--- src/rtl/pipelined_multiplier_nstage.sv ---
// Fixed-point multiplier pipeline with configurable latency, per-beat signed/unsigned mode,
// round-half-up rescale, narrowing and global-stall backpressure. Optional clamp: PIPE_MULT_SAT_EN.
module pipelined_multiplier_nstage #(
  parameter int INPUT_WIDTH = 18,
  parameter int STAGES      = 3,
  parameter int FRAC_BITS   = 0,
  parameter int OUT_WIDTH   = 36
) (
  input  logic                   i_clk,
  input  logic                   i_reset,
  input  logic                   i_valid,
  output logic                   o_ready,
  input  logic                   i_signed,
  input  logic [INPUT_WIDTH-1:0] i_A,
  input  logic [INPUT_WIDTH-1:0] i_B,
  output logic [OUT_WIDTH-1:0]   o_out,
  output logic                   o_valid,
  input  logic                   i_ready
);

  localparam int PW  = 2 * INPUT_WIDTH;
  localparam int RW  = PW + 1;
  localparam int MID = STAGES - 2;
  localparam logic [RW-1:0] ROUND = (RW'(1) << FRAC_BITS) >> 1;

  logic                   stall;
  logic [INPUT_WIDTH-1:0] a_q, b_q;
  logic                   sgn1_q, vld1_q;
  logic [PW-1:0]          aExt, bExt, prod_d;
  logic [PW-1:0]          tailProd;
  logic                   tailSgn, tailVld;
  logic [RW-1:0]          ext, sum, shifted;
  logic signed [RW-1:0]   sumS, shiftS;
  logic [OUT_WIDTH-1:0]   out_d, out_q;
  logic                   oValid_q;

  // o_ready depends only on the output register and downstream ready, never on i_valid
  assign stall   = oValid_q && !i_ready;
  assign o_ready = !stall;
  assign o_valid = oValid_q;
  assign o_out   = out_q;

  always_ff @(posedge i_clk) begin
    if (i_reset) begin
      vld1_q <= 1'b0;
    end else if (!stall) begin
      vld1_q <= i_valid;
    end
  end

  always_ff @(posedge i_clk) begin
    if (!stall && i_valid) begin
      a_q    <= i_A;
      b_q    <= i_B;
      sgn1_q <= i_signed;
    end
  end

  // Low PW bits of the product of the extended operands give the exact signed or unsigned result
  always_comb begin
    aExt   = {{INPUT_WIDTH{sgn1_q & a_q[INPUT_WIDTH-1]}}, a_q};
    bExt   = {{INPUT_WIDTH{sgn1_q & b_q[INPUT_WIDTH-1]}}, b_q};
    prod_d = aExt * bExt;
  end

  generate
    if (STAGES == 2) begin : g_noMid
      assign tailProd = prod_d;
      assign tailSgn  = sgn1_q;
      assign tailVld  = vld1_q;
    end else begin : g_mid
      logic [PW-1:0] prod_q [MID];
      logic          sgn_q  [MID];
      logic          vld_q  [MID];

      always_ff @(posedge i_clk) begin
        if (i_reset) begin
          for (int i = 0; i < MID; i++) vld_q[i] <= 1'b0;
        end else if (!stall) begin
          vld_q[0] <= vld1_q;
          for (int i = 1; i < MID; i++) vld_q[i] <= vld_q[i-1];
        end
      end

      always_ff @(posedge i_clk) begin
        if (!stall) begin
          if (vld1_q) begin
            prod_q[0] <= prod_d;
            sgn_q[0]  <= sgn1_q;
          end
          for (int i = 1; i < MID; i++) begin
            if (vld_q[i-1]) begin
              prod_q[i] <= prod_q[i-1];
              sgn_q[i]  <= sgn_q[i-1];
            end
          end
        end
      end

      assign tailProd = prod_q[MID-1];
      assign tailSgn  = sgn_q[MID-1];
      assign tailVld  = vld_q[MID-1];
    end
  endgenerate

  // One guard bit keeps the rounding add from overflowing; the signed path goes through
  // signed variables so the shift stays arithmetic
  always_comb begin
    ext    = {tailSgn & tailProd[PW-1], tailProd};
    sum    = ext + ROUND;
    sumS   = sum;
    shiftS = sumS >>> FRAC_BITS;
    if (tailSgn) shifted = shiftS;
    else         shifted = sum >> FRAC_BITS;
  end

`ifdef PIPE_MULT_SAT_EN
  localparam logic [OUT_WIDTH-1:0] SMAX = {OUT_WIDTH{1'b1}} >> 1;
  localparam logic [OUT_WIDTH-1:0] SMIN = ~SMAX;

  logic signed [OUT_WIDTH-1:0] lowS;
  logic signed [RW-1:0]        lowExt;
  logic                        fitsS, fitsU;

  always_comb begin
    lowS   = shifted[OUT_WIDTH-1:0];
    lowExt = lowS;
    fitsS  = (lowExt == shifted);
    fitsU  = ((shifted >> OUT_WIDTH) == '0);
    out_d  = shifted[OUT_WIDTH-1:0];
    if (tailSgn) begin
      if (!fitsS) out_d = shifted[RW-1] ? SMIN : SMAX;
    end else if (!fitsU) begin
      out_d = '1;
    end
  end
`else
  logic unusedHi;

  always_comb begin
    out_d    = shifted[OUT_WIDTH-1:0];
    unusedHi = ^shifted[RW-1:OUT_WIDTH];
  end
`endif

  // o_out only updates on a real beat, so it reads 0 after reset and holds across bubbles
  always_ff @(posedge i_clk) begin
    if (i_reset) begin
      oValid_q <= 1'b0;
      out_q    <= '0;
    end else if (!stall) begin
      oValid_q <= tailVld;
      if (tailVld) out_q <= out_d;
    end
  end

endmodule

--- config.mk ---
export PLATFORM = ihp-sg13g2
export DESIGN_NAME = pipelined_multiplier_nstage
export DESIGN_NICKNAME = d
export VERILOG_FILES = /design/src/rtl/pipelined_multiplier_nstage.sv
export SDC_FILE = /design/constraint.sdc
export NUM_CORES = 1
export LEC_CHECK = 0
export ABC_AREA = 1
export ABC_CLOCK_PERIOD_IN_PS = 4820
export BUFFER_PORTS_ARGS = -buffer_cell sg13g2_buf_4
export CORE_UTILIZATION = 60
export DETAILED_ROUTE_END_ITERATION = 10
export HOLD_SLACK_MARGIN = 0.06
export PLACE_DENSITY = 0.85
export SYNTH_ARGS = -nofsm -noshare
export SYNTH_HDL_FRONTEND = slang
export SYNTH_SLANG_ARGS = --single-unit
--- constraint.sdc ---
create_clock -name i_clk -period 4.82 [get_ports i_clk]
set_clock_uncertainty 0.15 [all_clocks]
set_input_delay 0.723 -clock i_clk [delete_from_list [all_inputs] [get_ports i_clk]]
set_output_delay 0.723 -clock i_clk [all_outputs]
set_load 0.05 [all_outputs]
# Word level (Yosys, flattened, before mapping)
# Memories as Yosys holds them, arrays and structs flattened. A register that Yosys moved wholly into a read port is not among the register bits.
# Index checks and enable logic that the tools add are counted.
# W data, S select, Z words.
[word_totals]
mem_bits_rw = 37
memories = 2
latchBits = 0
in_bits = 41
reg_bits = 39
rom_bits = 0
[classes]
n_mux = 10
n_mul = 1
order_cmp = 0
shift = 0
n_addsub = 0
n_eq_ne = 0
reduce_logical = 6
n_bitwise = 3
n_div = 0
[mem_list]
columns = ["name", "depth", "width", "rd", "rd_clocked_by_memory_dff", "write_ports", "line_no", "rtl"]
rows = [
  ["g_mid.prod_q", 1, 36, 1, 1, 1, "72", "logic [PW-1:0] prod_q [MID];"],
  ["g_mid.vld_q", 1, 1, 1, 0, 1, "74", "logic vld_q [MID];"],
]
[ops]
columns = ["op", "n"]
rows = [
  ["$mul A19 B19 Y36", 1],
  ["$mux W1", 10],
  ["$and A1 B1 Y1", 2],
  ["$logic_and A1 B1 Y1", 2],
  ["$logic_not A1 Y1", 2],
  ["$reduce_and A2 Y1", 1],
  ["$not A1 Y1", 1],
  ["$reduce_or A1 Y1", 1],
]

# Logic depth before layout (Yosys ltp)
# Gate-level depths: netlist (run 1).
[logic_depth]
depth_word = 7
mapped_depth = 56

# Worst setup path before layout (run 1)
# Ideal clock, no wire load.
[synth_path]
kind = "reg-to-reg"
start = "register b_q[2]"
end = "memory g_mid.prod_q[0][32] (netlist name)"
setup_time_ns = 0.117
path_stages_with_launch = 43
arrival_time_ns = 3.791
setup_slack_ns = 0.762
n_path_buf = 2
synth_period_minus_slack_ns = 4.058
required_time_ns = 4.553
cell_sequence = "dfrbpq_1 > buf_16 > buf_16 > nand2_2 > xor2_1 > xor2_1 > xor2_1 > xnor2_1 > xnor2_1 > xnor2_1 > xor2_1 > xor2_1 > xor2_1 > xnor2_1 > xor2_1 > xnor2_1 > xnor2_1 > nand2_2 > [7 not listed] > nand3_1 > nand2_2 > nand2_2 > nand2_2 > nand3_1 > nand2_2 > nand3b_1 > nand2b_2 > nand2_2 > nand2_2 > nand2_2 > o21ai_1 > nand3_1 > nand2_2 > nand2_2 > nand2_1 > nand3_1 > nand2_2"
[synth_via]
elab_chain_len = 1
[synth_lines]
columns = ["item", "line_no", "rtl"]
rows = [
  ["start: declaration", "27", "logic [INPUT_WIDTH-1:0] a_q, b_q;"],
  ["start signal: assignment", "54", "b_q <= i_B;"],
  ["$mul A19 B19 Y36", "63", "prod_d = aExt * bExt;"],
  ["end: declaration", "72", ""],
]
# Every way passes these cells.

# Worst setup path in the final report (run 1)
[layout_path]
start = "register b_q[17]"
end = "memory g_mid.prod_q[0][32] (netlist name)"
[layout_via]
elab_chain_len = 2
[layout_lines]
columns = ["item", "line_no", "rtl"]
rows = [
  ["$and A1 B1 Y1", "62", "bExt = {{INPUT_WIDTH{sgn1_q & b_q[INPUT_WIDTH-1]}}, b_q};"],
  ["$mul A19 B19 Y36 *", "63", ""],
]
# Mark *: on every way between the ends. The rest lies on a longest branch, timed or not.

==> results of run 1 <==
==> through the flow <==
stage | setup TNS [ps] | cell area, um^2 | hold WS [ps] | instances | util [%]
after floorplan | 0 | 35900 | 122 | 3260 | -
after global placement | 0 | 36300 | 128 | 3347 | 63.2
after detailed placement | 0 | 36300 | 131 | 3347 | 63.2
after CTS | 0 | 37100 | 141 | 3364 | 64.5
after global routing | -738 | 38200 | 154 | 3461 | 66.4
final | 0 | 38200 | 138 | 3461 | 66.4
==> worst max-delay path, delay by kind of cell, from the launching register on <==
| family | cells | cell delay (ps) |
|---|---|---|
| xor gates and xnor gates | 13 | 2140 |
| AOI/OAI and AO/OA | 2 | 250 |
| buffers and inverters | 2 | 190 |
| DFF | 1 | 200 |
| and+or+nand+nor | 21 | 1590 |
==> logic make-up (layout without fill, tap and decap cells) <==
family,after synthesis,count (layout),share of synthesized area [%]
DFF,112,112,15.6
AOI/OAI and AO/OA,514,514,14.3
buffers and inverters,472,673,10.2
xor gates and xnor gates,651,651,26.9
muxes,13,13,0.673
other,1,112,0.0207
and+or+nand+nor,1386,1386,32.2
==> sequential cells by signal, summed over array words and instances, names as in the netlist <==
name	count
a_q	18
g_mid.prod_q	36
g_mid.vld_q	1
sgn1_q	1
vld1_q	1
o_out	36
o_valid	1
b_q	18
==> what timing repair did <==
item	CTS	global route
hold buffers	0	0
setup endpoints to repair	0	8
gates resized for setup	0	102
setup buffers	0	97
==> cells in the final DEF, fill, tap and decap left out <==
cell,instances
sg13g2_nand2_1,573
sg13g2_xor2_1,377
sg13g2_inv_1,324
sg13g2_xnor2_1,274
sg13g2_a21oi_1,256
sg13g2_nor2_1,254
sg13g2_buf_1,199
sg13g2_nand3_1,134
sg13g2_o21ai_1,130
sg13g2_nand2b_1,115
sg13g2_tiehi,112
sg13g2_and2_1,108
sg13g2_dfrbpq_1,93
sg13g2_nand2_2,86
sg13g2_buf_4,86
sg13g2_a21o_1,75
sg13g2_nor2b_1,59
sg13g2_a22oi_1,34
sg13g2_buf_2,25
sg13g2_a21oi_2,19
sg13g2_dfrbpq_2,19
sg13g2_buf_16,16
sg13g2_nor2_2,15
sg13g2_inv_2,13
sg13g2_mux2_1,13
sg13g2_nand3b_1,10
sg13g2_nand2b_2,9
sg13g2_nand4_1,9
sg13g2_buf_8,7
sg13g2_nor3_1,6
sg13g2_nor2b_2,4
sg13g2_inv_4,3
sg13g2_or2_1,2
sg13g2_nor4_1,1
sg13g2_or2_2,1
==> metal layers <==
metal   vias to the layer above  part of all wire, %  track usage (%)
Metal5                        -                 0.15                0
Metal4                       18                  6.8            0.309
Metal3                      851                   42             18.4
Metal2                     8602                   51             28.8
Metal1                    10400                    -                -
==> layout make-up <==
cell class,count,area [um^2]
clock buffers,17,749
fillers,3112,19300
inverters,340,1890
multi-input cells,2564,26200
flip-flops and latches,112,5520
tie cells,112,813
repair buffers,316,3060
==> how the worst min path moves through the flow <==
| stage | slack [ps] | from | cells past startpoint | to |
|---|---|---|---|---|
| 3_3_place_gp | 130 | o_out[13]$_SDFFE_PP0P_ | 2 | o_out[13]$_SDFFE_PP0P_ |
| 5_1_grt | 150 | o_out[16]$_SDFFE_PP0P_ | 2 | o_out[16]$_SDFFE_PP0P_ |
| 6_report | 140 | o_out[8]$_SDFFE_PP0P_ | 2 | o_out[8]$_SDFFE_PP0P_ |
| 4_1_cts | 140 | o_out[8]$_SDFFE_PP0P_ | 2 | o_out[8]$_SDFFE_PP0P_ |
| 2_1_floorplan | 120 | g_mid.prod_q[0][34]$_DFFE_PP_ | 2 | g_mid.prod_q[0][34]$_DFFE_PP_ |
| 3_5_place_dp | 130 | o_out[4]$_SDFFE_PP0P_ | 2 | o_out[4]$_SDFFE_PP0P_ |
==> impl_metrics.sql, run 1 <==
INSERT INTO impl_metrics (metric_group, metric, value, unit) VALUES
('die', 'die_width', '277', 'um'),
('logic_synthesis', 'yosysTopAreaCellShare', '15.6', '%'),
('sta', 'max_slew.worst_pin.slew', '459', 'ps'),
('die', 'fp.dieArea', '0.0766', 'mm^2'),
('worst_setup_path', 'critical-path-slowest-cell', 'sg13g2_dfrbpq_2', ''),
('logic_synthesis', 'synth_flop_cell', 'sg13g2_dfrbpq_1', ''),
('flow_run', 'max_cap_violations', '0', ''),
('die', 'std_cell_rows', '63', ''),
('worst_setup_path', 'timing.critical_path.from_type', 'flip-flop', ''),
('worst_setup_path', 'worstSetupEndpointType', 'flip-flop', ''),
('die', 'initial_utilization', '61.0', '%'),
('placed_design', 'io_buffers', '78', ''),
('cts', 'cts_num_sinks', '112', ''),
('logic_synthesis', 'synth_area_leader_cell', 'sg13g2_dfrbpq_1', ''),
('cts', 'cts_root_buffer', 'sg13g2_buf_8', ''),
('sta', 'fanout_violations', '1', ''),
('worst_setup_path', 'criticalPathCategory', 'reg2reg', ''),
('worst_setup_path', 'cp.required', '4860', 'ps'),
('logic_synthesis', 'synthCells', '3149', ''),
('finish', 'post_route_cells_drive_above_1_share', '8.75', '%'),
('grt', 'overflow', '0', ''),
('die', 'tap_cells', '0', ''),
('drt', 'wire_per_inst', '20.2', 'um'),
('drt', 'via_count', '19900', ''),
('die', 'fp.dieH', '277', 'um'),
('grt', 'grt_use_total', '11.6', '%'),
('placed_design', 'estimated_wirelength_of_the_detail_placed_design', '58200', 'um'),
('status', 'violations', 'max-fanout violations', ''),
('worst_setup_path', 'worstReg2RegEnd', 'g_mid.prod_q[0][32]$_DFFE_PP_', ''),
('cts', 'numCtsBuffers', '17', ''),
('sta', 'grt_setup_unrepaired', 'true', ''),
('cts', 'worstSkewPairLatency', '320', 'ps'),
('worst_setup_path', 'worst-r2r-setup-slack', '190', 'ps'),
('grt', 'first_global_vias', '18400', ''),
('logic_synthesis', 'ys_top_cells_by_area', 'sg13g2_dfrbpq_1 (16%), sg13g2_xor2_1 (16%), sg13g2_nand2_1 (12%)', ''),
('sta', 'drv_slew', '0', ''),
('finish', 'antenna-diode-count', '0', ''),
('drt', 'route.detailed.drc', '0', ''),
('sta', 'setup_violation_total_in_the_final_timing_report', '0', ''),
('finish', 'syn_to_final_growth', '8.91', '%'),
('placed_design', 'place_ws', '149', 'ps'),
('die', 'num_io_pins', '79', ''),
('drt', 'drt_iter0_drc', '1363', ''),
('cts', 'cts-root-to-sink-buffers', '2', ''),
('worst_setup_path', 'rr_startpoint', 'b_q[17]$_DFFE_PP_', ''),
('drt', 'wl_metal2', '35400', 'um'),
('drt', 'totalWireLength', '69900', 'um'),
('worst_setup_path', 'crit_arrival', '4670', 'ps'),
('drt', 'final_antenna_net_count', '0', ''),
('worst_setup_path', 'reg2regPathDepth', '38', ''),
('sta', 'final_period_minus_worst_setup_slack', '4630', 'ps'),
('status', 'run_status', 'finished, violations left', ''),
('worst_setup_path', 'timing.critical_path.from', 'b_q[17]$_DFFE_PP_', ''),
('logic_synthesis', 'synth_area', '0.0351', 'mm^2'),
('cts', 'path_clk_slew', '40', 'ps'),
('grt', 'number_of_antenna_violations_at_the_first_check_in_global_routing', '0', ''),
('logic_synthesis', 'fraction_of_the_yosys_area_taken_by_sequential_cells', '15.6', '%'),
('logic_synthesis', 'synth_top_cells_by_count', 'sg13g2_nand2_1 (586), sg13g2_xor2_1 (377), sg13g2_inv_1 (326)', ''),
('sta', 'report.final.hold_viol_count', '0', ''),
('worst_setup_path', 'timing.critical_path.slowest_cell_delay', '200', 'ps'),
('drt', 'wl_metal3', '29600', 'um'),
('placed_design', 'gp_congestion', '0.525', ''),
('logic_synthesis', 'post-synth-top-count-cell', 'sg13g2_nand2_1', ''),
('drt', 'viasPerCell', '5.74', ''),
('finish', 'finalNetCount', '3504', ''),
('sta', 'timing.final.crit_share', '96.0', '%'),
('sta', 'max_slew_margin', '81.7', '%'),
('worst_setup_path', 'crit_fanout', '7', ''),
('grt', 'grt_max_degree', '17', ''),
('cts', 'cts_tree', 'built', ''),
('logic_synthesis', 'synth.avg_cell_area', '11.1', 'um^2');
Power of run 1 is not shown: default switching activity piles up to over one toggle a cycle in this logic, so the estimate is an artifact.
==> inputs of run 2 (changes only) <==
- ABC_AREA: 1 -> not set
- CTS_BUF_LIST: not set -> sg13g2_buf_4 sg13g2_buf_8
==> impl_metrics.sql, run 2 <==
INSERT INTO impl_metrics (metric_group, metric, value, unit) VALUES
('drt', 'wire_per_inst', '20.7', 'um'),
('logic_synthesis', 'yosys.area_share.xor_xnor', '25.7', '%'),
('drt', 'totalWireLength', '83100', 'um'),
('sta', 'drv_slew', '0', ''),
('worst_setup_path', 'criticalPathCategory', 'reg2reg', ''),
('placed_design', 'gp_congestion', '0.547', ''),
('sta', 'final_period_minus_worst_setup_slack', '4800', 'ps'),
('grt', 'number_of_antenna_violations_at_the_first_check_in_global_routing', '0', ''),
('drt', 'viasPerCell', '5.93', ''),
('cts', 'cts_num_sinks', '112', ''),
('grt', 'first_global_vias', '22100', ''),
('sta', 'max_slew_margin', '75.7', '%'),
('worst_setup_path', 'crit_fanout', '8', ''),
('grt', 'wire_length_of_the_first_global_routing_pass', '130000', 'um'),
('cts', 'h-tree-depth', '4', ''),
('die', 'fp.dieArea', '0.0890', 'mm^2'),
('drt', 'via_count', '23900', ''),
('cts', 'cts-root-to-sink-buffers', '2', ''),
('worst_setup_path', 'timing.critical_path.buf_inv', '2', ''),
('logic_synthesis', 'synth_flop_cell', 'sg13g2_dfrbpq_1', ''),
('die', 'die_width', '298', 'um'),
('drt', 'first_pass_iters', '5', ''),
('logic_synthesis', 'synth_simple_gate_area_share', '28.7', '%'),
('logic_synthesis', 'synth.avg_cell_area', '11.7', 'um^2'),
('drt', 'final_antenna_net_count', '0', ''),
('finish', 'syn_to_final_growth', '7.95', '%'),
('grt', 'overflow', '0', ''),
('sta', 'maxClockFrequency', '0.208', 'GHz'),
('sta', 'fanout_violations', '1', ''),
('logic_synthesis', 'fraction_of_the_yosys_area_taken_by_sequential_cells', '13.2', '%'),
('flow_run', 'max_cap_violations', '0', ''),
('worst_setup_path', 'worstSetupEndpointType', 'flip-flop', ''),
('die', 'std_cell_rows', '69', ''),
('die', 'tap_cells', '0', ''),
('die', 'initial_utilization', '60.6', '%'),
('logic_synthesis', 'synth_cell_type_count', '40', ''),
('hold_path', 'min_path_type', 'reg2reg', ''),
('worst_setup_path', 'crit_path_leading_delay_family', 'compound AO/OA/AOI/OAI gates', ''),
('sta', 'report.final.hold_viol_count', '0', ''),
('logic_synthesis', 'synth-compound-area-share', '18.7', '%'),
('finish', 'finalNetCount', '4063', ''),
('grt', 'grt_max_degree', '17', ''),
('logic_synthesis', 'post-synth-top-count-cell', 'sg13g2_nand2_1', ''),
('cts', 'numCtsBuffers', '17', ''),
('logic_synthesis', 'synthCells', '3554', ''),
('logic_synthesis', 'synth_area_leader_cell', 'sg13g2_xnor2_1', ''),
('finish', 'layout.cells.most_common', 'sg13g2_nand2_1', ''),
('worst_setup_path', 'critical-path-slowest-cell', 'sg13g2_or4_2', ''),
('worst_setup_path', 'timing.critical_path.from_type', 'flip-flop', ''),
('worst_setup_path', 'timing.critical_path.slowest_cell_delay', '270', 'ps'),
('logic_synthesis', 'synthMuxAreaShare', '2.44', '%'),
('worst_setup_path', 'crit_top_cell', 'sg13g2_o21ai_1', ''),
('cts', 'path_clk_slew', '40', 'ps'),
('die', 'fp.dieH', '298', 'um'),
('logic_synthesis', 'yosysTopAreaCellShare', '18.8', '%'),
('die', 'core_box_area', '0.0686', 'mm^2'),
('status', 'run_status', 'finished, violations left', ''),
('placed_design', 'estimated_wirelength_of_the_detail_placed_design', '68300', 'um'),
('worst_setup_path', 'crit_arrival', '4770', 'ps'),
('cts', 'worstSkewPairLatency', '250', 'ps'),
('cts', 'cts_hold_buf', '0', ''),
('finish', 'layout_common_cells', 'sg13g2_nand2_1 (628), sg13g2_xnor2_1 (540), sg13g2_buf_1 (476)', ''),
('drt', 'drt_iter0_drc', '1604', ''),
('logic_synthesis', 'ys_top_cells_by_area', 'sg13g2_xnor2_1 (19%), sg13g2_dfrbpq_1 (13%), sg13g2_nand2_1 (11%)', ''),
('logic_synthesis', 'largest_family_of_logic_cells_by_synthesized_area', 'simple AND/OR/NAND/NOR gates', ''),
('sta', 'timing.final.crit_share', '99.7', '%'),
('die', 'num_io_pins', '79', ''),
('logic_synthesis', 'ys_seq_elements', '112', ''),
('grt', 'grt_use_total', '11.6', '%'),
('sta', 'finalHoldWorstSlack', '132', 'ps'),
('status', 'violations', 'max-fanout violations', ''),
('placed_design', 'io_buffers', '78', ''),
('sta', 'max_slew.worst_pin.slew', '610', 'ps'),
('logic_synthesis', 'ys.warnings.count', '1', ''),
('finish', 'antenna-diode-count', '0', ''),
('logic_synthesis', 'synth_area', '0.0416', 'mm^2'),
('finish', 'post_route_cells_drive_above_1_share', '7.46', '%'),
('logic_synthesis', 'synth_top_cells_by_count', 'sg13g2_nand2_1 (631), sg13g2_xnor2_1 (540), sg13g2_o21ai_1 (353)', ''),
('worst_setup_path', 'cp.required', '4790', 'ps'),
('cts', 'cts_tree', 'built', ''),
('drt', 'route.detailed.drc', '0', ''),
('sta', 'setup_violation_total_in_the_final_timing_report', '0', ''),
('cts', 'cts_root_buffer', 'sg13g2_buf_8', ''),
('sta', 'grt_setup_unrepaired', 'true', '');
## run 2: cell count changes in the layout (fill, tap and decap cells not counted), moves of 64 or more
cell	change
sg13g2_xnor2_1	+266
sg13g2_buf_1	+277
sg13g2_nand2_2	-75
sg13g2_xor2_1	-179
sg13g2_buf_2	+77
sg13g2_or2_1	+64
sg13g2_inv_1	-237
sg13g2_o21ai_1	+223
## run 2: final cells by class
| type | instances | area (um^2) |
|---|---|---|
| fill | 3782 | 23700 |
| timing repair buffer | 690 | 6170 |
| sequential | 112 | 5520 |
| inverter | 88 | 484 |
| multi-input combinational | 3001 | 31500 |
| clock buffer | 17 | 401 |
| tie | 112 | 813 |
## run 2: worst reg2reg max path: cells and delay by family, from the launching register on
kind	cells	stage delay [ps]
AO/OA/AOI/OAI	18	2250
XOR/XNOR	4	710
buffers and inverters	2	280
flip-flops	1	240
AND/OR/NAND/NOR	7	1050
## run 2: what timing repair did
item,in CTS,in global routing
cloned,0,0
setup buffers,3,138
pin swaps,3,160
endpoints found under the setup margin,1,6
resized for setup,3,119
## run 2: worst paths after layout
path	from	to	slack (ps)	cells after the start
hold reg to reg	g_mid.prod_q[0][24]$_DFFE_PP_	g_mid.prod_q[0][24]$_DFFE_PP_	130	2
setup reg to reg	a_q[4]$_DFFE_PP_	g_mid.prod_q[0][34]$_DFFE_PP_	20	31
hold / removal	g_mid.prod_q[0][24]$_DFFE_PP_	g_mid.prod_q[0][24]$_DFFE_PP_	130	2
setup / recovery	a_q[4]$_DFFE_PP_	g_mid.prod_q[0][34]$_DFFE_PP_	20	31
## run 2: cell families after synthesis
group	count (synthesis)
and+or+nand+nor	1420
AOI/OAI and AO/OA	787
xor gates and xnor gates	738
buffers and inverters	440
DFF	112
muxes	56
other	1
## run 2: stage by stage
step                      util, %  setup TNS [ps]  worst slack, ps  std cells  cell area (um^2)
after floorplan                 -               0              502       3665             42400
after global placement       62.8               0              117       3862             43100
after detailed placement     62.8           -36.5            -36.5       3862             43100
after CTS                    63.4               0             2.41       3882             43500
after global routing         65.5            -951             -338       4020             44900
final                        65.5               0             16.5       4020             44900
## run 2: layer usage
layer   routed length, um  GRT usage [%]  vias up
Metal5                 30              0        -
Metal4               4190          0.196        4
Metal3              37800           19.7      767
Metal2              41100           27.4    10500
Metal1                  -              -    12600
Power of run 2 is left out for the same reason.
==> inputs of run 3 (changes only) <==
- ABC_AREA: not set -> 1
- ABC_CLOCK_PERIOD_IN_PS: 4820 -> not set
==> impl_metrics.sql, run 3 (synthesized netlist as in run 1, its figures left out) <==
INSERT INTO impl_metrics (metric_group, metric, value, unit) VALUES
('status', 'violations', 'max-fanout violations', ''),
('sta', 'maxClockFrequency', '0.220', 'GHz'),
('cts', 'worstSkewPairLatency', '250', 'ps'),
('grt', 'first_global_vias', '18400', ''),
('finish', 'layout_common_cells', 'sg13g2_nand2_1 (572), sg13g2_xor2_1 (377), sg13g2_inv_1 (325)', ''),
('drt', 'first_pass_iters', '5', ''),
('die', 'tap_cells', '0', ''),
('flow_run', 'max_cap_violations', '0', ''),
('cts', 'h-tree-depth', '4', ''),
('drt', 'viasPerCell', '5.72', ''),
('cts', 'cts_tree', 'built', ''),
('die', 'fp.dieH', '277', 'um'),
('finish', 'post_route_cells_drive_above_1_share', '8.63', '%'),
('hold_path', 'min_path_type', 'reg2reg', ''),
('worst_setup_path', 'criticalPathCategory', 'reg2reg', ''),
('drt', 'drt_iter0_drc', '1235', ''),
('drt', 'final_antenna_net_count', '0', ''),
('finish', 'finalNonFillerCells', '3452', ''),
('sta', 'timing.final.crit_share', '94.4', '%'),
('placed_design', 'gp_congestion', '0.525', ''),
('sta', 'max_slew.worst_pin.slew', '459', 'ps'),
('cts', 'cts_root_buffer', 'sg13g2_buf_8', ''),
('cts', 'cts-root-to-sink-buffers', '2', ''),
('finish', 'fillers', '3138', ''),
('finish', 'multiInputGateArea', '0.0261', 'mm^2'),
('cts', 'path_clk_slew', '40', 'ps'),
('status', 'run_status', 'finished, violations left', ''),
('worst_setup_path', 'crit_fanout', '6', ''),
('sta', 'max_slew_margin', '81.7', '%'),
('grt', 'wire_length_of_the_first_global_routing_pass', '109000', 'um'),
('drt', 'via_count', '19700', ''),
('sta', 'report.final.hold_viol_count', '0', ''),
('sta', 'grt_setup_unrepaired', 'true', ''),
('finish', 'syn_to_final_growth', '7.69', '%'),
('cts', 'cts_hold_buf', '0', ''),
('worst_setup_path', 'timing.critical_path.from_type', 'flip-flop', ''),
('grt', 'grt_use_total', '11.5', '%'),
('die', 'core_box_area', '0.0575', 'mm^2'),
('worst_setup_path', 'critical-path-slowest-cell', 'sg13g2_dfrbpq_2', ''),
('finish', 'antenna-diode-count', '0', ''),
('finish', 'layout.cells.most_common', 'sg13g2_nand2_1', ''),
('worst_setup_path', 'cp.required', '4800', 'ps'),
('sta', 'fanout_violations', '1', ''),
('drt', 'wire_per_inst', '20.0', 'um'),
('finish', 'layout.area.seq', '0.00552', 'mm^2'),
('hold_path', 'startpoint_of_the_worst_hold_path', 'o_out[4]$_SDFFE_PP0P_', ''),
('worst_setup_path', 'rr_startpoint', 'b_q[17]$_DFFE_PP_', ''),
('finish', 'finalNetCount', '3495', ''),
('drt', 'totalWireLength', '69100', 'um'),
('die', 'initial_utilization', '61.0', '%'),
('die', 'die_width', '277', 'um'),
('grt', 'overflow', '0', ''),
('sta', 'drv_slew', '0', ''),
('die', 'std_cell_rows', '63', ''),
('grt', 'number_of_antenna_violations_at_the_first_check_in_global_routing', '0', ''),
('placed_design', 'estimated_wirelength_of_the_detail_placed_design', '58200', 'um'),
('cts', 'cts_num_sinks', '112', ''),
('sta', 'final_period_minus_worst_setup_slack', '4550', 'ps'),
('sta', 'setup_violation_total_in_the_final_timing_report', '0', ''),
('cts', 'numCtsBuffers', '17', ''),
('worst_setup_path', 'crit_arrival', '4530', 'ps'),
('drt', 'wl_metal3', '29400', 'um'),
('drt', 'length_of_routed_metal4_wiring', '4470', 'um'),
('drt', 'route.detailed.drc', '0', ''),
('worst_setup_path', 'timing.critical_path.from', 'b_q[17]$_DFFE_PP_', ''),
('die', 'num_io_pins', '79', ''),
('worst_setup_path', 'crit_top_cell', 'sg13g2_nand2_2', ''),
('drt', 'wl_metal2', '35100', 'um'),
('die', 'fp.dieArea', '0.0766', 'mm^2'),
('placed_design', 'io_buffers', '78', ''),
('worst_setup_path', 'timing.critical_path.slowest_cell_delay', '220', 'ps'),
('worst_setup_path', 'worstSetupEndpointType', 'flip-flop', ''),
('placed_design', 'numPlacedInstances', '3347', ''),
('grt', 'grt_max_degree', '17', '');
run 3: cell count changes in the layout (fill, tap and decap cells not counted), moves of 78 or more:
cell / previous run / this run
sg13g2_buf_1: 476 / 190
sg13g2_xor2_1: 198 / 377
sg13g2_o21ai_1: 353 / 130
sg13g2_inv_1: 87 / 325
sg13g2_buf_2: 102 / 24
sg13g2_xnor2_1: 540 / 274
run 3: path summary, 6_finish.rpt:
path,endpoint,slack (ps),cells after the start
worst max-delay path,g_mid.prod_q[0][32]$_DFFE_PP_,270,39
worst min-delay path,o_out[4]$_SDFFE_PP0P_,140,2
worst max register to register,g_mid.prod_q[0][32]$_DFFE_PP_,270,39
worst min register to register,o_out[4]$_SDFFE_PP0P_,140,2
run 3: cell type report:
class                   count  share of cell area (%)
tie cells                 112                    2.15
inverters                 340                    5.00
multi-input cells        2564                    69.2
repair buffers            307                    7.97
flip-flops and latches    112                    14.6
clock buffers              17                    1.06
run 3: repair_timing:
action                     4_1_cts  5_1_grt
setup buffers                    0       88
setup endpoints to repair        0        8
gates resized for setup          0       97
hold endpoints to repair         0        0
run 3: critical path: cells and delay by family (launching register included):
kind / cells / cell delay (ps)
xor+xnor: 13 / 2130
flops: 1 / 220
compound gates: 2 / 190
simple gates: 22 / 1640
buf+inv: 2 / 130
run 3: metrics by stage:
step | hold WS (ps) | setup WS (ps) | utilization, % | TNS [ps] | instance area [um^2]
6_report | 139 | 269 | 65.7 | 0 | 37800
5_1_grt | 154 | -224 | 65.7 | -708 | 37800
4_1_cts | 141 | 132 | 63.9 | 0 | 36700
3_5_place_dp | 131 | 149 | 63.2 | 0 | 36300
3_3_place_gp | 128 | 276 | 63.2 | 0 | 36300
2_1_floorplan | 122 | 762 | - | 0 | 35900
run 3: metal layers:
metal   share of wire (%)  GRT usage (%)
Metal5               0.14              0
Metal4                6.5          0.270
Metal3                 43           18.3
Metal2                 51           28.5
Power of run 3 is left out for the same reason.
